Note: the PDK is modified. The flow below ran on ASAP7 with modified .lib files, in which the cells' delays, pin capacitances and power were randomly rescaled. The results are therefore not those of the original ASAP7. The other PDK files (.lef, .gds, wire RC) are unchanged.

### src/rtl/riscv_fetch_pkg.sv
// Shared types and constants for the instruction fetch stage.
//   fetch_entry_t : {pc, instr} record buffered toward decode
//   INSTR_NOP     : canonical RISC-V nop (addi x0, x0, 0)
//   FETCH_STEP    : byte increment between sequential word fetches
package riscv_fetch_pkg;

    typedef struct packed {
        logic [31:0] pc;
        logic [31:0] instr;
    } fetch_entry_t;

    localparam logic [31:0] INSTR_NOP  = 32'h0000_0013;
    localparam logic [31:0] FETCH_STEP = 32'd4;

endpackage

### src/rtl/riscv_fetch_fifo.sv
// Synchronous FIFO of fetch_entry_t records between the OBI response path and decode.
// Ports:
//   clk, reset_n      : clock, asynchronous active-low reset
//   push, push_data   : write one entry (ignored when full)
//   pop               : drop the head entry (ignored when empty)
//   flush             : empty the FIFO; wins over push and pop
//   head              : current head entry
//   count, empty      : occupancy
module riscv_fetch_fifo
    import riscv_fetch_pkg::*;
#(
    parameter int unsigned DEPTH = 4
) (
    input  logic                       clk,
    input  logic                       reset_n,
    input  logic                       push,
    input  fetch_entry_t               push_data,
    input  logic                       pop,
    input  logic                       flush,
    output fetch_entry_t               head,
    output logic [$clog2(DEPTH+1)-1:0] count,
    output logic                       empty
);

    localparam int unsigned PTR_W = $clog2(DEPTH);
    localparam int unsigned CNT_W = $clog2(DEPTH + 1);

    fetch_entry_t     mem [DEPTH];
    logic [PTR_W-1:0] wr_ptr;
    logic [PTR_W-1:0] rd_ptr;
    logic             do_push;
    logic             do_pop;

    // Guard against overflow/underflow; DEPTH is a power of two so pointers wrap naturally
    always_comb begin
        do_push = push && (count != CNT_W'(DEPTH));
        do_pop  = pop && (count != '0);
    end

    always_ff @(posedge clk or negedge reset_n) begin
        if (!reset_n) begin
            wr_ptr <= '0;
            rd_ptr <= '0;
            count  <= '0;
            for (int i = 0; i < int'(DEPTH); i++) begin
                mem[i] <= '0;
            end
        end else if (flush) begin
            wr_ptr <= '0;
            rd_ptr <= '0;
            count  <= '0;
        end else begin
            if (do_push) begin
                mem[wr_ptr] <= push_data;
                wr_ptr      <= wr_ptr + PTR_W'(1);
            end
            if (do_pop) begin
                rd_ptr <= rd_ptr + PTR_W'(1);
            end
            count <= count + CNT_W'(do_push) - CNT_W'(do_pop);
        end
    end

    assign head  = mem[rd_ptr];
    assign empty = (count == '0);

endmodule

### src/rtl/riscv_fetch_stage.sv
// Instruction fetch stage: OBI instruction-bus master with credit-limited sequential
// prefetch, in-order response buffering and branch redirect with stale-response discard.
// Ports:
//   clk, reset_n                     : clock, asynchronous active-low reset
//   branch_i, branch_addr_i          : redirect pulse and target (low two bits ignored)
//   instr_req_o, instr_addr_o        : OBI request / word address
//   instr_gnt_i                      : OBI grant
//   instr_rvalid_i, instr_rdata_i    : OBI response
//   fetch_valid_o, fetch_pc_o,
//   fetch_instr_o, fetch_ready_i     : {pc, instr} handshake toward decode
//   busy_o                           : at least one granted request awaits its response
module riscv_fetch_stage
    import riscv_fetch_pkg::*;
#(
    parameter int unsigned FIFO_DEPTH      = 4,
    parameter int unsigned MAX_OUTSTANDING = 2,
    parameter logic [31:0] BOOT_ADDR       = 32'h0000_0000
) (
    input  logic        clk,
    input  logic        reset_n,
    input  logic        branch_i,
    input  logic [31:0] branch_addr_i,
    output logic        instr_req_o,
    output logic [31:0] instr_addr_o,
    input  logic        instr_gnt_i,
    input  logic        instr_rvalid_i,
    input  logic [31:0] instr_rdata_i,
    output logic        fetch_valid_o,
    output logic [31:0] fetch_instr_o,
    output logic [31:0] fetch_pc_o,
    input  logic        fetch_ready_i,
    output logic        busy_o
);

    localparam int unsigned OUT_W = $clog2(MAX_OUTSTANDING + 1);
    localparam int unsigned CNT_W = $clog2(FIFO_DEPTH + 1);

    // Registered state
    logic             req_q;
    logic [31:0]      addr_q;
    logic [31:0]      fetch_addr_q;
    logic [31:0]      resp_pc_q;
    logic [OUT_W-1:0] out_q;
    logic [OUT_W-1:0] discard_q;
    logic             stale_q;
    logic             busy_q;

    // Next-state values
    logic             req_n;
    logic [31:0]      addr_n;
    logic [31:0]      fetch_addr_n;
    logic [31:0]      resp_pc_n;
    logic [OUT_W-1:0] out_n;
    logic [OUT_W-1:0] discard_n;
    logic             stale_n;
    logic [CNT_W-1:0] cnt_n;

    logic             gnt_fire;
    logic             rv_drop;
    logic             push;
    logic             pop;
    logic             credit_ok;
    logic [31:0]      target;
    fetch_entry_t     push_entry;
    fetch_entry_t     head;
    logic [CNT_W-1:0] fifo_count;
    logic             fifo_empty;

    riscv_fetch_fifo #(
        .DEPTH (FIFO_DEPTH)
    ) u_fifo (
        .clk       (clk),
        .reset_n   (reset_n),
        .push      (push),
        .push_data (push_entry),
        .pop       (pop),
        .flush     (branch_i),
        .head      (head),
        .count     (fifo_count),
        .empty     (fifo_empty)
    );

    // Next-state: grant/response accounting, discard tracking, redirect and credit check
    always_comb begin
        gnt_fire         = req_q && instr_gnt_i;
        rv_drop          = instr_rvalid_i && (discard_q != '0);
        push             = instr_rvalid_i && !rv_drop && !branch_i;
        pop              = fetch_valid_o && fetch_ready_i && !branch_i;
        target           = branch_addr_i & ~32'd3;
        push_entry.pc    = resp_pc_q;
        push_entry.instr = instr_rdata_i;

        out_n = out_q + OUT_W'(gnt_fire) - OUT_W'(instr_rvalid_i);
        cnt_n = branch_i ? '0 : (fifo_count + CNT_W'(push) - CNT_W'(pop));

        // A request left pending across a branch is stale: its response is dropped once granted
        if (branch_i) begin
            discard_n = out_n;
            stale_n   = req_q && !instr_gnt_i;
        end else begin
            discard_n = discard_q - OUT_W'(rv_drop) + OUT_W'(gnt_fire && stale_q);
            stale_n   = stale_q && !gnt_fire;
        end

        fetch_addr_n = fetch_addr_q;
        if (branch_i) begin
            fetch_addr_n = target;
        end else if (gnt_fire && !stale_q) begin
            fetch_addr_n = fetch_addr_q + FETCH_STEP;
        end

        resp_pc_n = resp_pc_q;
        if (branch_i) begin
            resp_pc_n = target;
        end else if (push) begin
            resp_pc_n = resp_pc_q + FETCH_STEP;
        end

        // Credit is judged on next-cycle occupancy so every granted response has a FIFO slot
        credit_ok = (32'(out_n) < MAX_OUTSTANDING)
                 && ((32'(out_n) + 32'(cnt_n)) < FIFO_DEPTH);

        req_n  = credit_ok;
        addr_n = credit_ok ? fetch_addr_n : addr_q;
        if (req_q && !instr_gnt_i) begin
            req_n  = 1'b1;
            addr_n = addr_q;
        end
    end

    always_ff @(posedge clk or negedge reset_n) begin
        if (!reset_n) begin
            req_q        <= 1'b0;
            addr_q       <= BOOT_ADDR;
            fetch_addr_q <= BOOT_ADDR;
            resp_pc_q    <= BOOT_ADDR;
            out_q        <= '0;
            discard_q    <= '0;
            stale_q      <= 1'b0;
            busy_q       <= 1'b0;
        end else begin
            req_q        <= req_n;
            addr_q       <= addr_n;
            fetch_addr_q <= fetch_addr_n;
            resp_pc_q    <= resp_pc_n;
            out_q        <= out_n;
            discard_q    <= discard_n;
            stale_q      <= stale_n;
            busy_q       <= (out_n != '0);
        end
    end

    assign instr_req_o   = req_q;
    assign instr_addr_o  = addr_q;
    assign busy_o        = busy_q;
    assign fetch_valid_o = !fifo_empty;
    assign fetch_pc_o    = head.pc;
    assign fetch_instr_o = head.instr;

endmodule

### config.mk
export PLATFORM = asap7
export DESIGN_NAME = riscv_fetch_stage
export DESIGN_NICKNAME = d
export VERILOG_FILES = /design/src/rtl/riscv_fetch_pkg.sv /design/src/rtl/riscv_fetch_fifo.sv /design/src/rtl/riscv_fetch_stage.sv
export SDC_FILE = /design/constraint.sdc
export NUM_CORES = 1
export LEC_CHECK = 0
export ABC_AREA = 1
export BUFFER_PORTS_ARGS = -buffer_cell BUFx2_ASAP7_75t_R
export CAP_MARGIN = 20
export CORE_ASPECT_RATIO = 1.5
export CORE_UTILIZATION = 54
export CORNER = WC
export DETAILED_ROUTE_END_ITERATION = 7
export PLACE_DENSITY = 0.72
export SYNTH_ARGS = -nofsm -noshare
export SYNTH_HDL_FRONTEND = slang
export SYNTH_SLANG_ARGS = --single-unit
export WC_NLDM_LIB_FILES = /design/modified/asap7sc7p5t_AO_RVT_SS_nldm_211120.lib /design/modified/asap7sc7p5t_INVBUF_RVT_SS_nldm_220122.lib /design/modified/asap7sc7p5t_OA_RVT_SS_nldm_211120.lib /design/modified/asap7sc7p5t_SIMPLE_RVT_SS_nldm_211120.lib /design/modified/asap7sc7p5t_SEQ_RVT_SS_nldm_220123.lib
### constraint.sdc
# times in ps, capacitances in fF
create_clock -name clk -period 576 [get_ports clk]
set_input_delay 115.2 -clock clk [delete_from_list [all_inputs] [get_ports clk]]
set_output_delay 115.2 -clock clk [all_outputs]
set_load 0.5 [all_outputs]
### asap7_excerpts/config.mk
# Excerpt of asap7/config.mk
# The design's config.mk overrides what is set with ?=.
export DONT_USE_CELLS          = *x1p*_ASAP7* *xp*_ASAP7*
export DONT_USE_CELLS          += SDF* ICG*
export IO_PLACER_H             ?= M4
export IO_PLACER_V             ?= M5
export PLACE_DENSITY ?= 0.60
export MIN_ROUTING_LAYER       ?= M2
export MIN_CLK_ROUTING_LAYER   ?= M4
export MAX_ROUTING_LAYER       ?= M7
### asap7_excerpts/tech.lef
# Excerpt of asap7/lef/asap7_tech_1x_201209.lef
LAYER M1
  TYPE ROUTING ;
  DIRECTION VERTICAL ;
  PITCH 0.036 ;
  WIDTH 0.018 ;
END M1
LAYER M2
  TYPE ROUTING ;
  DIRECTION HORIZONTAL ;
  WIDTH 0.018 ;
  PITCH 0.045 0.036 ;
END M2
LAYER M3
  TYPE ROUTING ;
  DIRECTION VERTICAL ;
  PITCH 0.036 ;
  WIDTH 0.018 ;
END M3
LAYER M4
  TYPE ROUTING ;
  DIRECTION HORIZONTAL ;
  PITCH 0.048 ;
  WIDTH 0.024 ;
END M4
LAYER M5
  TYPE ROUTING ;
  DIRECTION VERTICAL ;
  PITCH 0.048 ;
  WIDTH 0.024 ;
END M5
LAYER M6
  TYPE ROUTING ;
  DIRECTION HORIZONTAL ;
  PITCH 0.064 ;
  WIDTH 0.032 ;
END M6
LAYER M7
  TYPE ROUTING ;
  DIRECTION VERTICAL ;
  PITCH 0.064 ;
  WIDTH 0.032 ;
  TYPE ROUTING ;
  DIRECTION VERTICAL ;
END M7
# Excerpt of asap7/lef/asap7sc7p5t_28_R_1x_220121a.lef
SITE asap7sc7p5t
  CLASS CORE ;
  SIZE 0.054 BY 0.270 ;
END asap7sc7p5t
### asap7_excerpts/setRC.tcl
# Excerpt of asap7/setRC.tcl
# kohm/um and fF/um, for estimates until the routed wires are extracted.
set_layer_rc -layer M2 -resistance 4.62311E-02 -capacitance 1.84542E-01
set_layer_rc -layer M3 -resistance 3.63251E-02 -capacitance 1.53955E-01
set_layer_rc -layer M4 -resistance 2.03083E-02 -capacitance 1.89434E-01
set_layer_rc -layer M5 -resistance 1.93005E-02 -capacitance 1.71593E-01
set_layer_rc -layer M6 -resistance 1.18619E-02 -capacitance 1.76146E-01
set_layer_rc -layer M7 -resistance 1.25311E-02 -capacitance 1.47030E-01
set_wire_rc -signal -resistance 3.23151E-02 -capacitance 1.73323E-01
set_wire_rc -clock -resistance 5.13971E-02 -capacitance 1.44549E-01
### asap7_excerpts/modified/cells.lib
/* modified .lib: these are not the original PDK's values */
/* An excerpt, not the whole library; the values are the modified ones that the flow read. It holds,
   for a selection of cell families, the type with the most instances after synthesis (run 1). It
   also covers part of the worst setup path after synthesis (run 1). Some of that path's arcs have
   their delay table, with only the index points near the path's slews and loads. Where several
   tables fit an arc's edges, the slowest sets its delay; tables that set no delay on this path are
   left out. The other tables are samples, cut to their first index points. All files have the units
   and conditions of the first. Other cells, attributes and tables are omitted. */
/* /design/modified/asap7sc7p5t_AO_RVT_SS_nldm_211120.lib (modified) */
library (asap7sc7p5t_AO_RVT_SS_nldm_211120) {
  delay_model : table_lookup;
  capacitive_load_unit (1,ff);
  leakage_power_unit : "1pW";
  time_unit : "1ps";
  voltage_unit : "1V";
  nom_voltage : 0.63;
  lu_table_template (delay_template_7x7_x1) {
    variable_1 : input_net_transition;
    variable_2 : total_output_net_capacitance;
  }
  power_lut_template (power_template_7x7_x1) {
    variable_1 : input_transition_time;
    variable_2 : total_output_net_capacitance;
  }
  cell (AO21x1_ASAP7_75t_R) {
    area : 0.08748;
    leakage_power () {
      value : 2265.71;
    }
    pin (Y) {
      direction : output;
      function : "(A1 * A2) + (B)";
      max_capacitance : 46.08;
      timing () {
        related_pin : "A1";
        timing_sense : positive_unate;
        timing_type : combinational;
        cell_rise (delay_template_7x7_x1) {
          index_1 ("5, 10");
          index_2 ("0.72, 1.44, 2.88");
          values ( \
            "29.9271, 36.2954, 48.0282", \
            "31.4586, 37.8306, 49.5618" \
          );
        }
      }
      internal_power () {
        related_pin : "B";
        when : "(!A1 * !A2)";
        rise_power (power_template_7x7_x1) {
          index_1 ("5, 10, 20");
          index_2 ("0.72, 1.44");
          values ( \
            "0.139539, 0.144116", \
            "0.135497, 0.140252", \
            "0.128065, 0.132272" \
          );
        }
      }
    }
    pin (A1) {
      direction : input;
      capacitance : 0.44762;
      rise_capacitance : 0.44762;
      fall_capacitance : 0.441142;
    }
    pin (A2) {
      direction : input;
      capacitance : 0.459579;
      rise_capacitance : 0.459372;
      fall_capacitance : 0.459579;
    }
    pin (B) {
      direction : input;
      capacitance : 0.460353;
      rise_capacitance : 0.457047;
      fall_capacitance : 0.460353;
    }
  }
}
/* /design/modified/asap7sc7p5t_INVBUF_RVT_SS_nldm_220122.lib (modified) */
library (asap7sc7p5t_INVBUF_RVT_SS_nldm_211120) {
  lu_table_template (delay_template_7x7_x1) {
    variable_1 : input_net_transition;
    variable_2 : total_output_net_capacitance;
  }
  cell (BUFx2_ASAP7_75t_R) {
    area : 0.0729;
    leakage_power () {
      value : 2809.99;
    }
    pin (Y) {
      direction : output;
      function : "A";
      max_capacitance : 92.16;
    }
    pin (A) {
      direction : input;
      capacitance : 0.43559;
      rise_capacitance : 0.43559;
      fall_capacitance : 0.435482;
    }
  }
  cell (BUFx6f_ASAP7_75t_R) {
    area : 0.1458;
    pin (Y) {
      direction : output;
      function : "A";
      max_capacitance : 184.32;
      timing () {
        related_pin : "A";
        timing_sense : positive_unate;
        timing_type : combinational;
        cell_rise (delay_template_7x7_x1) {
          index_1 ("40, 80");
          index_2 ("2.88, 5.76, 11.52");
          values ( \
            "39.542, 44.058, 52.2372", \
            "50.7755, 55.5269, 63.8222" \
          );
        }
      }
    }
    pin (A) {
      direction : input;
      capacitance : 0.962546;
      rise_capacitance : 0.962546;
      fall_capacitance : 0.961497;
    }
  }
  cell (INVx1_ASAP7_75t_R) {
    area : 0.04374;
    leakage_power () {
      value : 636.442;
    }
    pin (Y) {
      direction : output;
      function : "!A";
      max_capacitance : 46.08;
    }
    pin (A) {
      direction : input;
      capacitance : 0.416712;
      rise_capacitance : 0.416712;
      fall_capacitance : 0.416241;
    }
  }
  cell (INVx3_ASAP7_75t_R) {
    area : 0.0729;
    pin (Y) {
      direction : output;
      function : "!A";
      max_capacitance : 92.16;
      timing () {
        related_pin : "A";
        timing_sense : negative_unate;
        timing_type : combinational;
        cell_rise (delay_template_7x7_x1) {
          index_1 ("20, 40, 80");
          index_2 ("2.88, 5.76");
          values ( \
            "26.0681, 35.7895", \
            "34.791, 47.5062", \
            "46.0804, 64.0396" \
          );
        }
      }
    }
    pin (A) {
      direction : input;
      capacitance : 1.18236;
      rise_capacitance : 1.18236;
      fall_capacitance : 1.18066;
    }
  }
}
/* /design/modified/asap7sc7p5t_OA_RVT_SS_nldm_211120.lib (modified) */
library (asap7sc7p5t_OA_RVT_SS_nldm_211120) {
  lu_table_template (delay_template_7x7_x1) {
    variable_1 : input_net_transition;
    variable_2 : total_output_net_capacitance;
  }
  cell (OAI21x1_ASAP7_75t_R) {
    area : 0.11664;
    leakage_power () {
      value : 2691.99;
    }
    pin (Y) {
      direction : output;
      function : "(!A1 * !A2) + (!B)";
      max_capacitance : 46.08;
      timing () {
        related_pin : "A1";
        timing_sense : negative_unate;
        timing_type : combinational;
        cell_rise (delay_template_7x7_x1) {
          index_1 ("5, 10, 20");
          index_2 ("0.72, 1.44, 2.88");
          values ( \
            "20.4013, 26.7142, 39.1461", \
            "22.3059, 28.5888, 41.1101", \
            "26.3903, 32.689, 45.2332" \
          );
        }
      }
    }
    pin (A1) {
      direction : input;
      capacitance : 0.945981;
      rise_capacitance : 0.945981;
      fall_capacitance : 0.937002;
    }
    pin (A2) {
      direction : input;
      capacitance : 0.804418;
      rise_capacitance : 0.804418;
      fall_capacitance : 0.802699;
    }
    pin (B) {
      direction : input;
      capacitance : 1.07416;
      rise_capacitance : 1.07331;
      fall_capacitance : 1.07416;
    }
  }
}
/* /design/modified/asap7sc7p5t_SIMPLE_RVT_SS_nldm_211120.lib (modified) */
library (asap7sc7p5t_SIMPLE_RVT_SS_nldm_211120) {
  lu_table_template (delay_template_7x7_x1) {
    variable_1 : input_net_transition;
    variable_2 : total_output_net_capacitance;
  }
  power_lut_template (power_template_7x7_x1) {
    variable_1 : input_transition_time;
    variable_2 : total_output_net_capacitance;
  }
  cell (AND2x2_ASAP7_75t_R) {
    area : 0.08748;
    leakage_power () {
      value : 3523.2;
    }
    pin (Y) {
      direction : output;
      function : "(A * B)";
      max_capacitance : 92.16;
      timing () {
        related_pin : "A";
        timing_sense : positive_unate;
        timing_type : combinational;
        cell_rise (delay_template_7x7_x1) {
          index_1 ("5, 10");
          index_2 ("1.44, 2.88, 5.76");
          values ( \
            "33.148, 39.7945, 51.5011", \
            "34.8184, 41.4616, 53.1764" \
          );
        }
      }
    }
    pin (A) {
      direction : input;
      capacitance : 0.380372;
      rise_capacitance : 0.380372;
      fall_capacitance : 0.371581;
    }
    pin (B) {
      direction : input;
      capacitance : 0.41683;
      rise_capacitance : 0.416405;
      fall_capacitance : 0.41683;
    }
  }
  cell (FAx1_ASAP7_75t_R) {
    area : 0.20412;
    leakage_power () {
      value : 3161.48;
    }
    pin (CON) {
      direction : output;
      function : "(!A * !B) + (!A * !CI) + (!B * !CI)";
      max_capacitance : 46.08;
      timing () {
        related_pin : "A";
        timing_sense : negative_unate;
        timing_type : combinational;
        cell_rise (delay_template_7x7_x1) {
          index_1 ("5, 10, 20");
          index_2 ("0.72, 1.44, 2.88");
          values ( \
            "23.5095, 31.0305, 45.946", \
            "24.8828, 32.4267, 47.378", \
            "27.3085, 34.8792, 49.8165" \
          );
        }
      }
    }
    pin (SN) {
      direction : output;
      function : "(A * B * !CI) + (A * !B * CI) + (!A * B * CI) + (!A * !B * !CI)";
      max_capacitance : 46.08;
    }
    pin (A) {
      direction : input;
      capacitance : 1.84956;
      rise_capacitance : 1.84956;
      fall_capacitance : 1.84593;
    }
    pin (B) {
      direction : input;
      capacitance : 2.02375;
      rise_capacitance : 2.02263;
      fall_capacitance : 2.02375;
    }
    pin (CI) {
      direction : input;
      capacitance : 1.53571;
      rise_capacitance : 1.53065;
      fall_capacitance : 1.53571;
    }
  }
  cell (NAND2x1_ASAP7_75t_R) {
    area : 0.08748;
    leakage_power () {
      value : 1172.88;
    }
    pin (Y) {
      direction : output;
      function : "(!A) + (!B)";
      max_capacitance : 46.08;
    }
    pin (A) {
      direction : input;
      capacitance : 0.675176;
      rise_capacitance : 0.675176;
      fall_capacitance : 0.651467;
    }
    pin (B) {
      direction : input;
      capacitance : 0.674844;
      rise_capacitance : 0.674777;
      fall_capacitance : 0.674844;
    }
  }
  cell (NAND2x2_ASAP7_75t_R) {
    area : 0.1458;
    pin (Y) {
      direction : output;
      function : "(!A) + (!B)";
      max_capacitance : 92.16;
      timing () {
        related_pin : "B";
        timing_sense : negative_unate;
        timing_type : combinational;
        cell_rise (delay_template_7x7_x1) {
          index_1 ("20, 40, 80");
          index_2 ("2.88, 5.76");
          values ( \
            "23.1709, 33.0586", \
            "30.4648, 40.6693", \
            "40.6868, 54.4317" \
          );
        }
      }
    }
    pin (A) {
      direction : input;
      capacitance : 1.30759;
      rise_capacitance : 1.30759;
      fall_capacitance : 1.26314;
    }
    pin (B) {
      direction : input;
      capacitance : 1.39499;
      rise_capacitance : 1.39499;
      fall_capacitance : 1.39331;
    }
  }
  cell (NOR2x1_ASAP7_75t_R) {
    area : 0.08748;
    leakage_power () {
      value : 2326.35;
    }
    pin (Y) {
      direction : output;
      function : "(!A * !B)";
      max_capacitance : 46.08;
      timing () {
        related_pin : "A";
        timing_sense : negative_unate;
        timing_type : combinational;
        cell_fall (delay_template_7x7_x1) {
          index_1 ("10, 20, 40");
          index_2 ("1.44, 2.88");
          values ( \
            "14.4593, 20.3903", \
            "17.5279, 23.4504", \
            "23.5263, 29.847" \
          );
        }
      }
      internal_power () {
        related_pin : "B";
        rise_power (power_template_7x7_x1) {
          index_1 ("5, 10, 20");
          index_2 ("0.72, 1.44, 2.88");
          values ( \
            "0.367079, 0.372421, 0.375355", \
            "0.357237, 0.363645, 0.369006", \
            "0.349297, 0.354511, 0.362514" \
          );
        }
      }
    }
    pin (A) {
      direction : input;
      capacitance : 0.770968;
      rise_capacitance : 0.748735;
      fall_capacitance : 0.770968;
    }
    pin (B) {
      direction : input;
      capacitance : 0.783636;
      rise_capacitance : 0.783636;
      fall_capacitance : 0.782223;
    }
  }
  cell (NOR3x1_ASAP7_75t_R) {
    area : 0.16038;
    pin (Y) {
      direction : output;
      function : "(!A * !B * !C)";
      max_capacitance : 46.08;
      timing () {
        related_pin : "B";
        timing_sense : negative_unate;
        timing_type : combinational;
        cell_rise (delay_template_7x7_x1) {
          index_1 ("10, 20, 40");
          index_2 ("1.44, 2.88, 5.76, 11.52");
          values ( \
            "18.992, 26.7083, 42.0324, 72.6042", \
            "21.1521, 28.9139, 44.2657, 74.8151", \
            "24.8528, 32.926, 48.2384, 78.88" \
          );
        }
      }
    }
    pin (A) {
      direction : input;
      capacitance : 1.01405;
      rise_capacitance : 1.01405;
      fall_capacitance : 1.0102;
    }
    pin (B) {
      direction : input;
      capacitance : 0.982975;
      rise_capacitance : 0.953504;
      fall_capacitance : 0.982975;
    }
    pin (C) {
      direction : input;
      capacitance : 0.945977;
      rise_capacitance : 0.910733;
      fall_capacitance : 0.945977;
    }
  }
  cell (OR3x1_ASAP7_75t_R) {
    area : 0.08748;
    leakage_power () {
      value : 1994.89;
    }
    pin (Y) {
      direction : output;
      function : "(A) + (B) + (C)";
      max_capacitance : 46.08;
      timing () {
        related_pin : "A";
        timing_sense : positive_unate;
        timing_type : combinational;
        cell_rise (delay_template_7x7_x1) {
          index_1 ("5, 10, 20");
          index_2 ("0.72, 1.44");
          values ( \
            "21.9459, 27.5056", \
            "23.9354, 29.5225", \
            "27.9031, 33.4605" \
          );
        }
      }
    }
    pin (A) {
      direction : input;
      capacitance : 0.571146;
      rise_capacitance : 0.571146;
      fall_capacitance : 0.570377;
    }
    pin (B) {
      direction : input;
      capacitance : 0.531339;
      rise_capacitance : 0.524481;
      fall_capacitance : 0.531339;
    }
    pin (C) {
      direction : input;
      capacitance : 0.531881;
      rise_capacitance : 0.52259;
      fall_capacitance : 0.531881;
    }
  }
  cell (TIEHIx1_ASAP7_75t_R) {
    area : 0.04374;
    leakage_power () {
      value : 1.01567;
    }
    pin (H) {
      direction : output;
      function : "1";
    }
  }
  cell (XOR2x2_ASAP7_75t_R) {
    area : 0.16038;
    leakage_power () {
      value : 5134.79;
    }
    pin (Y) {
      direction : output;
      function : "(A * !B) + (!A * B)";
      max_capacitance : 92.16;
      timing () {
        related_pin : "A";
        timing_sense : negative_unate;
        timing_type : combinational;
        when : "B";
        cell_rise (delay_template_7x7_x1) {
          index_1 ("20, 40");
          index_2 ("1.44, 2.88");
          values ( \
            "45.6856, 50.9006", \
            "51.025, 56.2334" \
          );
        }
      }
    }
    pin (A) {
      direction : input;
      capacitance : 0.677804;
      rise_capacitance : 0.626806;
      fall_capacitance : 0.677804;
    }
    pin (B) {
      direction : input;
      capacitance : 0.720925;
      rise_capacitance : 0.720925;
      fall_capacitance : 0.714522;
    }
  }
}
/* /design/modified/asap7sc7p5t_SEQ_RVT_SS_nldm_220123.lib (modified) */
library (asap7sc7p5t_SEQ_RVT_SS_nldm_220123) {
  lu_table_template (delay_template_7x7) {
    variable_1 : input_net_transition;
    variable_2 : total_output_net_capacitance;
  }
  power_lut_template (passive_power_template_7x1) {
    variable_1 : input_transition_time;
  }
  cell (DFFASRHQNx1_ASAP7_75t_R) {
    area : 0.37908;
    leakage_power () {
      value : 6166.76;
    }
    pin (QN) {
      direction : output;
      function : "IQN";
      max_capacitance : 46.08;
      timing () {
        related_pin : "CLK";
        timing_sense : non_unate;
        timing_type : rising_edge;
        cell_fall (delay_template_7x7) {
          index_1 ("5, 10, 20");
          index_2 ("2.88, 5.76");
          values ( \
            "112.206, 134.4", \
            "114.21, 136.389", \
            "118.188, 140.376" \
          );
        }
      }
    }
    pin (CLK) {
      direction : input;
      capacitance : 0.47738;
      rise_capacitance : 0.47738;
      fall_capacitance : 0.476736;
      internal_power () {
        when : "(!D * !RESETN * !SETN * !QN)";
        rise_power (passive_power_template_7x1) {
          index_1 ("5, 10, 20");
          values ( \
            "0.316279, 0.313937, 0.310227" \
          );
        }
      }
    }
    pin (D) {
      direction : input;
      capacitance : 0.580592;
      rise_capacitance : 0.580592;
      fall_capacitance : 0.573862;
    }
    pin (RESETN) {
      direction : input;
      capacitance : 0.774428;
      rise_capacitance : 0.774428;
      fall_capacitance : 0.771173;
    }
    pin (SETN) {
      direction : input;
      capacitance : 1.12905;
      rise_capacitance : 1.12905;
      fall_capacitance : 1.12849;
    }
    ff (IQN,IQNN) {
      clear : "!SETN";
      clocked_on : "CLK";
      next_state : "!D";
      preset : "!RESETN";
    }
  }
}
# results with the modified .lib
After elaboration in Yosys (flattened, before gate mapping)
Cells that the tools add are included.
Word-level totals
  bits in registers: 366
  word-level logic and storage cells: 90
Operators by class
  equality and inequality tests: 1
  bitwise logic cells: 4
  order comparisons: 5
  reductions and logical operators: 29
  add/subtract/negate cells: 13
  mux-type cells: 19
Operators with widths (count)
  256-bit bitwise mux: 1
  64-bit two-way mux: 3
  64-bit binary-select mux with 2-bit select: 1
  64-bit demux with 2-bit select: 1
  32-bit two-way mux: 4
  32-bit by 3-bit adder with 32-bit output, second input constant: 2
  1-bit logical AND: 14
  2-bit two-way mux: 5
  2-bit nonzero test: 5
  3-bit by 1-bit adder with 3-bit output: 2
  3-bit >= comparator, second input constant: 2
  1-bit logical NOT: 6
  3-bit two-way mux: 2
  2-bit inverter with 3-bit output: 2
  3-bit by 1-bit subtractor with 3-bit output: 2
  2-bit by 1-bit adder with 2-bit output: 2
  2-bit by 1-bit adder with 2-bit output, second input constant: 2
  2-bit by 3-bit adder with 4-bit output: 1
  4-bit by 3-bit < comparator with 1-bit output, second input constant: 1
  2-bit AND reduction: 2
  2-bit by 1-bit subtractor with 2-bit output: 2
  3-bit logical NOT: 1
  3-bit by 1-bit < comparator with 1-bit output, second input constant: 1
  3-bit inequality test, second input constant: 1
  other kinds (4): 6

Longest topological paths before layout
Gate-level depths: netlist (run 1).
  depth in word-level cells: 12
  gate-level depth with buffers: 14

Modules after synthesis
A second synthesis (run 1) with hierarchy kept.
Unflattened totals
  cells, all modules: 2311
  area, all modules: 339.685 um^2
Modules (own cells, without submodules)
  riscv_fetch_fifo: cells each 1575, times used 1, area an instance 238.952 um^2, sequential area each 99.698 um^2
  riscv_fetch_stage: cells each 736, times used 1, area an instance 100.733 um^2, sequential area each 38.287 um^2

Worst setup path before layout (run 1)
No wires, ideal clock.
  kind: register to register
  from: register u_fifo.count[1]
  to: register addr_q[29] (netlist: instr_addr_o[29])
  slack: 59.4 ps
  data arrival time: 479.2 ps
  cell stages (with the launch flop): 13
  setup time: 37.4 ps
  path through: DFFASRHQNx1 > INVx3 > NOR2x1 > NOR3x1 > NOR2x1 > XOR2x2 > NAND3x1 > NAND2x1 > NOR2x1 > NAND2x2 > BUFx6f > NOR3x1 > NOR2x1
On the way
  word-level cells in the longest chain between the ends: 10
  elaborated cells between the ends (all ways): 11
  classes of those cells: add/sub (3); order compare (1); mux (1); reduce/logical (6)
Ends and longest elaborated chain
  from (decl): RTL line riscv_fetch_fifo.sv:21  | output logic [$clog2(DEPTH+1)-1:0] count,
  from (signal assigned): RTL line riscv_fetch_fifo.sv:60  | count <= count + CNT_W'(do_push) - CNT_W'(do_pop);
  branches (longest 4 deep; another with 3-bit by 1-bit adder with 3-bit output)
  3-bit by 1-bit subtractor with 3-bit output *: RTL line riscv_fetch_stage.sv:94  | cnt_n = branch_i ? '0 : (fifo_count + CNT_W'(push) - CNT_W'(pop));
  3-bit two-way mux *: RTL line riscv_fetch_stage.sv:94
  2-bit by 3-bit adder with 4-bit output *: RTL line riscv_fetch_stage.sv:121  | && ((32'(out_n) + 32'(cnt_n)) < FIFO_DEPTH);
  4-bit by 3-bit < comparator with 1-bit output *: RTL line riscv_fetch_stage.sv:121
  1-bit logical AND *: RTL line riscv_fetch_stage.sv:121
  2-bit AND reduction (no line) *
  to (signal assigned): RTL line riscv_fetch_stage.sv:143  | addr_q <= addr_n;
  to (decl): RTL line riscv_fetch_stage.sv:40  | logic [31:0] addr_q;
Mark *: on every way between the ends.
A chain may end at the register's enable or synchronous reset.

Final worst setup path (run 1)
  from: register u_fifo.rd_ptr[0]
  to: output port fetch_pc_o[31]
On the way
  word-level cells in the longest chain between the ends: 4
Ends and longest elaborated chain
  from (decl): RTL line riscv_fetch_fifo.sv:30  | logic [PTR_W-1:0] rd_ptr;
  from (signal assigned): RTL line riscv_fetch_fifo.sv:58  | rd_ptr <= rd_ptr + PTR_W'(1);
  2-bit inverter with 3-bit output (implied by the code): RTL line riscv_fetch_fifo.sv:64  | assign head = mem[rd_ptr];
  64-bit binary-select mux with 2-bit select: RTL line riscv_fetch_fifo.sv:64
  64-bit two-way mux (implied by the code) (2 in series): RTL line riscv_fetch_fifo.sv:64
  to (decl): RTL line riscv_fetch_stage.sv:30  | output logic [31:0] fetch_pc_o,
No other way between the ends. The select of a mux whose other input is x is not followed.

The excerpt's cells in the synthesized netlist (run 1)
Cells by type
  AO21x1: count 548, area of all instances 47.939 um^2
  NOR2x1: count 440, area of all instances 38.491 um^2
  DFFASRHQNx1: count 356, area of all instances 134.952 um^2
  NAND2x1: count 135, area of all instances 11.810 um^2
  INVx1: count 107, area of all instances 4.680 um^2
  BUFx2: count 95, area of all instances 6.926 um^2
  AND2x2: count 34, area of all instances 2.974 um^2
  XOR2x2: count 32, area of all instances 5.132 um^2
  OAI21x1: count 22, area of all instances 2.566 um^2
  NOR3x1: count 19, area of all instances 3.047 um^2
  BUFx6f: count 15, area of all instances 2.187 um^2
  OR3x1: count 7, area of all instances 0.612 um^2
  NAND2x2: count 5, area of all instances 0.729 um^2
  INVx3: count 2, area of all instances 0.146 um^2
  FAx1: count 1, area of all instances 0.204 um^2
  TIEHIx1: count 1, area of all instances 0.044 um^2
  types not in the excerpt (21): count 117, area of all instances 14.697 um^2
  all cells: count 1936, area of all instances 277.137 um^2

Worst setup path after synthesis (run 1), arc by arc
No wires, ideal clock.
Start of the path
  kind: register to register
  clock arrival at the launching flip-flop: 0.0 ps
Arc by arc
  DFFASRHQNx1: arc CLK -> QN, edge in and out rise -> fall, input transition 0.0 ps, fanout 4, load capacitance 3.34 fF, cell delay 113.8 ps, output arrival 113.8 ps
  INVx3: arc A -> Y, edge in and out fall -> rise, input transition 69.6 ps, fanout 4, load capacitance 3.95 fF, cell delay 49.3 ps, output arrival 163.1 ps
  NOR2x1: arc B -> Y, edge in and out rise -> fall, input transition 59.4 ps, fanout 2, load capacitance 1.66 fF, cell delay 26.4 ps, output arrival 189.5 ps
  NOR3x1: arc B -> Y, edge in and out fall -> rise, input transition 26.3 ps, fanout 3, load capacitance 3.59 fF, cell delay 34.0 ps, output arrival 223.4 ps
  NOR2x1: arc B -> Y, edge in and out rise -> fall, input transition 53.1 ps, fanout 5, load capacitance 3.62 fF, cell delay 34.8 ps, output arrival 258.2 ps
  XOR2x2: arc A -> Y, edge in and out fall -> rise, input transition 39.1 ps, fanout 1, load capacitance 0.85 fF, cell delay 48.7 ps, output arrival 306.9 ps
  NAND3x1: arc B -> Y, edge in and out rise -> fall, input transition 15.3 ps, fanout 1, load capacitance 0.67 fF, cell delay 15.0 ps, output arrival 321.9 ps
  NAND2x1: arc B -> Y, edge in and out fall -> rise, input transition 16.4 ps, fanout 2, load capacitance 1.66 fF, cell delay 23.2 ps, output arrival 345.1 ps
  NOR2x1: arc A -> Y, edge in and out rise -> fall, input transition 36.2 ps, fanout 2, load capacitance 1.85 fF, cell delay 24.2 ps, output arrival 369.3 ps
  NAND2x2: arc B -> Y, edge in and out fall -> rise, input transition 25.5 ps, fanout 5, load capacitance 4.39 fF, cell delay 30.4 ps, output arrival 399.6 ps
  BUFx6f: arc A -> Y, edge in and out rise -> rise, input transition 46.5 ps, fanout 10, load capacitance 8.07 fF, cell delay 49.2 ps, output arrival 448.8 ps
  NOR3x1: arc A -> Y, edge in and out rise -> fall, input transition 31.5 ps, fanout 1, load capacitance 0.78 fF, cell delay 17.2 ps, output arrival 466.1 ps
  NOR2x1: arc B -> Y, edge in and out fall -> rise, input transition 21.0 ps, fanout 1, load capacitance 0.58 fF, cell delay 13.1 ps, output arrival 479.2 ps
End of the path
  data arrival time: 479.2 ps
  data required time: 538.6 ps
  slack: 59.4 ps

# results with the modified .lib
==> impl_metrics.toml, run 1 <==
[status]
outcome = "finished, violations left"
violations = "negative setup slack"

[floorplanning]
dieWidth_um = 20.5
start_util_pct = 54.5
io_pins = 169
rows = 102
dieArea_um2 = 610
die_h_um = 29.7
core_area_um2 = 509

[setup_path]
path_buf_inv = 5
regToRegStartpoint = "u_fifo.count[2]"
cp.arrival_ps = 559
cp_slowest_cell = "DFFASRHQNx1"
timing.rr.end = "instr_addr_o[13]"
path_class = "flip-flop to primary output"
critPathTopFamily = "buffers and inverters"
critical_path.max_stage_delay_ps = 113
cp-end-kind = "primary output"
crit_chain = "BUFx3, INVx5, BUFx12f, BUFx4f, AO21x1, NAND2x1, BUFx3"
r2r_slack_ps = 23
worstPathRequired_ps = 461
cp_common_cell = "BUFx3"
setup.worst_path.start_class = "flip-flop"
path_max_fanout = 20
worstRegToRegCells = 12

[drt]
viasPerCell = 6.97
drt_iter0_drc = 382
wl_per_cell_um = 2.24
postRouteAntennaNets = 0
drc = 0
totalWireLength_mm = 6.02
dr.pass1.iters = 4
num_vias = 18700

[sta]
setup_viol = 62
finalCritPeriodShare_pct = 117
fin_ws_ps = -98.2
fin_crit_ps = 674
fmax_ghz = 1.48
setup_tns_ps = -5639
slew_headroom_pct = 34.7
worst_pin_slew_ps = 209
maxSlewViolCount = 0
finalHoldViolations = 0
rsz0062_at_grt = "true"
skew_ps = 15.8
whs_ps = 8.91

[global_routing]
grt_remaining_overflow = 0
grt_first_pass_wirelength_mm = 9.15
grtUsageTotal_pct = 11.4
grt_pass1_vias = 17600
grt_max_degree = 72

[clocking]
clk_pin_slew_ps = 31
tritoncts = "done"
cts_made_buffers = 22
cts.sinks = 356
h-tree-depth = 1
clk_path_buf_depth = 3
root_buffer = "BUFx8"
clock_latency_ps = 160

[placed_design]
gp_congestion = 0.577
place_hpwl_mm = 4.09
port_buffers = 164
dp_cells = 2596
placed_cell_area_um2 = 306

[synthesis]
synthFlopType = "DFFASRHQNx1"
synth_largest_area_cell = "DFFASRHQNx1"
synth-seq-area-share_pct = 48.7
synth_cell_types = 37
syn_inst = 1936
yosysWarnings = 1
synth_top_area_share_pct = 48.7
synth.area.top_cells = "DFFASRHQNx1, AO21x1, NOR2x1"
ys_ff_latch = 356
netlist_area_um2 = 277
async_flop_share_pct = 100
syn_area_per_cell_um2 = 0.143

[min_path]
holdCritStartpoint = "instr_rdata_i[13]"
min_path_type = "input pin to flip-flop"
worstHoldPathCells = 2
holdPathEnd = "u_fifo.mem[13]"

[flow_run]
drv_cap = 0

[finish]
stdcell_area_um2 = 324
fill_cells = 2714
layout.nets = 2543
fin_cells = 2691
drive_gt1_share_pct = 18.0
diodes = 0
areaGrowthSynthToFinish_pct = 16.8

[pwr]
p_total_uw = 3490
p_per_area_nw_per_um2 = 10800
leakage_uw = 4.82
max-vdd-ir-drop_mv = 4.75
-- state kept, by name (all words and copies together), names as in the netlist --
signal	cells
u_fifo.wr_ptr	2
u_fifo.rd_ptr	2
stale_q	1
instr_addr_o	32
u_fifo.mem	248
instr_req_o	1
u_fifo.count	3
busy_o	1
out_q	2
resp_pc_q	30
fetch_addr_q	32
discard_q	2
-- worst max-delay path by stage --
stage | start | end | cells after the start
after floorplan | u_fifo.count[1] | instr_addr_o[29] | 12
after global placement | instr_rvalid_i | instr_addr_o[9] | 14
after detailed placement | instr_rvalid_i | instr_addr_o[9] | 14
after CTS | u_fifo.rd_ptr[1] | fetch_pc_o[26] | 6
after global routing | u_fifo.rd_ptr[0] | fetch_pc_o[19] | 8
final | u_fifo.rd_ptr[0] | fetch_pc_o[31] | 7
-- stage by stage --
step	setup WS [ps]	utilization [%]
4_1_cts	-99.0	62.9
3_3_place_gp	5.27	60.2
3_5_place_dp	1.69	60.2
6_report	-98.2	63.6
5_1_grt	-117	63.6
2_1_floorplan	59.4	-
-- layout make-up --
cell class	instances	area, um2	share of cell area (%)
Clock buffer	35	8.81	2.72
Multi-Input combinational cell	1324	124	38.2
Timing Repair Buffer	296	28.8	8.90
Sequential cell	356	135	41.7
Tie cell	358	15.7	4.84
Tap cell	204	5.95	1.84
Inverter	114	5.29	1.64
Clock inverter	4	0.379	0.117
-- worst reg2reg max path, delay by kind of cell, from the launching register on --
family        cells  stage delay [ps]
flops             1              119
xor+xnor          1               52
buf+inv           2              100
simple gates      9              244
-- Yosys cell counts, types with 2 or more instances --
master	number
AND2x2	34
AND2x4	2
AND3x1	10
AND4x1	5
AO21x1	548
AO221x1	6
AO31x2	2
AOI21x1	10
AOI22x1	2
BUFx12f	8
BUFx2	95
BUFx3	22
BUFx6f	15
DFFASRHQNx1	356
INVx1	107
INVx2	4
INVx3	2
NAND2x1	135
NAND2x2	5
NAND3x1	11
NOR2x1	440
NOR2x2	2
NOR3x1	19
OA21x2	12
OAI21x1	22
OAI22x1	2
OR2x2	4
OR3x1	7
OR4x1	2
XNOR2x2	9
XOR2x2	32
-- where the power goes --
part | internal [uW] | switching [uW]
logic | 1060 | 524
clock network | 320 | 203
registers | 1260 | 115
-- layer usage --
| layer | GRT usage, % | vias to the layer above | wire length, um |
|---|---|---|---|
| M3 | 25.7 | 1210 | 3240 |
| M4 | 1.93 | 93 | 637 |
| M5 | 1.66 | 2 | 96 |
| M1 | - | 6965 | - |
| M2 | 26.3 | 10500 | 2040 |
| M7 | 0 | - | 0 |
| M6 | 0 | 0 | 2 |
-- cell usage in the layout (no fill, tap or decap), types with 6 or more instances in the layout --
cell,Yosys,final
AND3x1,10,10
OA21x2,12,12
AOI21x1,10,10
BUFx6f,15,38
NAND2x1,135,135
AND2x2,34,34
NOR3x1,19,19
BUFx5,0,6
NAND3x1,11,11
NOR2x1,440,440
DFFASRHQNx1,356,356
AO21x1,548,548
BUFx2,95,134
INVx1,107,105
XOR2x2,32,32
XNOR2x2,9,9
OAI21x1,22,22
OR3x1,7,7
AO221x1,6,6
TIEHIx1,1,356
BUFx3,22,107
BUFx16f,0,20
BUFx12f,8,15
-- kinds of logic after synthesis --
kind of cell               share of synthesized area (%)
adders and majority gates                         0.0737
buffers and inverters                               6.61
other                                             0.0316
AOI/OAI and AO/OA                                   19.8
DFF                                                 48.7
and+or+nand+nor                                     22.4
xor gates and xnor gates                            2.37
-- what timing repair did --
item / in CTS / in global routing
hold buffers: 25 / 6
setup buffers: 3 / 9
resized for setup: 84 / 36
gates cloned: 1 / 13
pin swaps: 22 / 5
endpoints found under the hold margin: 137 / 13
endpoints found under the setup margin: 64 / 62
(Power assumes the default switching activity.)
==> run 2: changes to the inputs <==
- PLACE_DENSITY: 0.72 -> 0.77
# results with the modified .lib
==> run 2 against run 1 <==
The run still ends with negative setup slack unresolved. Flip-flop and latch count unchanged. Register-to-register slack worse by 12 ps. Highest routed layer is now M5. Non-clock buffer count fell by 5. Setup slack worse by 8.0 ps.
==> impl_metrics.toml, run 2 (synthesis gave the netlist of run 1 again) <==
[status]
outcome = "finished, violations left"
violations = "negative setup slack"

[finish]
fin_util_pct = 63.9
drive_gt1_share_pct = 17.7
diodes = 0
layout_common_cells = "AO21x1, NOR2x1, DFFASRHQNx1, TIEHIx1, BUFx2"
layout.nets = 2538
largest_reg_flops = 248
areaGrowthSynthToFinish_pct = 17.2
regMostFlops = "u_fifo.mem"
final_common_cell = "AO21x1"

[sta]
maxSlewViolCount = 0
worst_pin_slew_ps = 191
fin_crit_ps = 682
finalHoldViolations = 0
slew_headroom_pct = 40.5
rsz0062_at_grt = "true"
skew_ps = 17.6
fin_ws_ps = -106
fmax_ghz = 1.47
finalCritPeriodShare_pct = 118
setup_viol = 62

[setup_path]
cp-end-kind = "primary output"
cp.arrival_ps = 567
path_max_fanout = 57
path_class = "flip-flop to primary output"
cp_common_cell = "AO21x1"
crit_chain = "BUFx6f, BUFx12f, AO21x1, AO21x1, NAND2x1, BUFx2"
worstPathRequired_ps = 461
setup.worst_path.start_class = "flip-flop"
cp_slowest_cell = "DFFASRHQNx1"
critical_path.max_stage_delay_ps = 119

[floorplanning]
die_h_um = 29.7
start_util_pct = 54.5
rows = 102
dieWidth_um = 20.5
core_area_um2 = 509
dieArea_um2 = 610
io_pins = 169

[drt]
viasPerCell = 7.06
drt_iter0_drc = 524
num_vias = 18900
dr.pass1.iters = 4
drc = 0
wl_per_cell_um = 2.26
postRouteAntennaNets = 0
totalWireLength_mm = 6.06

[pwr]
max-vdd-ir-drop_mv = 3.92
leakage_uw = 4.89
p_per_area_nw_per_um2 = 10800

[min_path]
min_path_type = "input pin to flip-flop"

[placed_design]
gp_congestion = 0.580
place_hpwl_mm = 3.99
port_buffers = 164
dpl_worst_slack_ps = 10.9

[clocking]
tritoncts = "done"
root_buffer = "BUFx8"
clk_path_buf_depth = 3
clock_latency_ps = 161
cts_made_buffers = 22
clk_pin_slew_ps = 27
cts.sinks = 356
h-tree-depth = 1

[global_routing]
grt_util_m2_pct = 27.4
use_m3_pct = 25.8
grt_max_degree = 65
grtUsageTotal_pct = 11.8
grt_pass1_vias = 17700
grt_remaining_overflow = 0
grt_use_m4_pct = 2.26
grt_first_pass_wirelength_mm = 9.35
grt.busiest_layer = "M2"

[flow_run]
drv_cap = 0
## run 2: cell types whose count changed in the layout (fill, tap and decap cells not counted), moves of 2 or more
cell / before / now
INVx4: 4 / 2
BUFx24: 1 / 4
BUFx8: 4 / 7
BUFx6f: 38 / 40
BUFx16f: 20 / 22
BUFx3: 107 / 84
BUFx2: 134 / 143
INVx6: 2 / 5
BUFx5: 6 / 0
## run 2: stage by stage
step	power, uW	instances	hold WS [ps]	TNS, ps	instance area, um2
final	3520	2682	7.29	-5849	325
after detailed placement	2870	2589	79.4	0	306
after CTS	3500	2657	0.0112	-6010	322
after global placement	2860	2589	78.5	0	306
after floorplan	2580	2292	75.9	0	293
after global routing	3620	2682	-0.0622	-7143	325
## run 2: final cells by class
cell class	count	area, um2
Timing Repair Buffer	291	29.2
Clock buffer	28	8.84
Sequential cell	356	135
Multi-Input combinational cell	1324	124
Tap cell	204	5.95
Tie cell	358	15.7
Fill cell	2510	184
Inverter	114	5.29
Clock inverter	7	1.22
## run 2: final timing paths
check,startpoint,to,slack [ps],depth (start not counted)
worst min register to register,fetch_addr_q[1],fetch_addr_q[1],79,1
max in group asynchronous,reset_n,u_fifo.mem[239],350,3
min in group asynchronous,reset_n,u_fifo.mem[25],8,2
worst max-delay path,u_fifo.rd_ptr[1],fetch_pc_o[15],-106,6
worst max register to register,u_fifo.count[1],u_fifo.mem[146],11,10
worst min-delay path,instr_rdata_i[1],u_fifo.mem[1],7,2
## run 2: where the power goes
group	switching, uW	total (uW)	internal (uW)
combinational	529	1600	1060
sequential	116	1380	1260
clock	209	548	339
total	854	3520	2660
## run 2: what timing repair did
| item | 4_1_cts | 5_1_grt |
|---|---|---|
| pin swaps | 15 | 15 |
| setup buffers | 6 | 9 |
| cloned | 9 | 6 |
| resized for setup | 83 | 23 |
| hold buffers | 18 | 12 |
| setup endpoints to repair | 62 | 81 |
| hold endpoints to repair | 106 | 35 |
## run 2: critical path: cells and delay by family, from the launching register on
kind                   cells  cell delay (ps)
and+or+nand+nor            1               21
DFF                        1              119
buffers and inverters      3              128
AOI/OAI and AO/OA          2              109
## run 2: metal layers
| metal | wire length [um] | part of all wire, % |
|---|---|---|
| M4 | 785 | 13 |
| M6 | 0 | 0 |
| M7 | 0 | 0 |
| M2 | 1960 | 32 |
| M3 | 3210 | 53 |
| M5 | 104 | 1.7 |
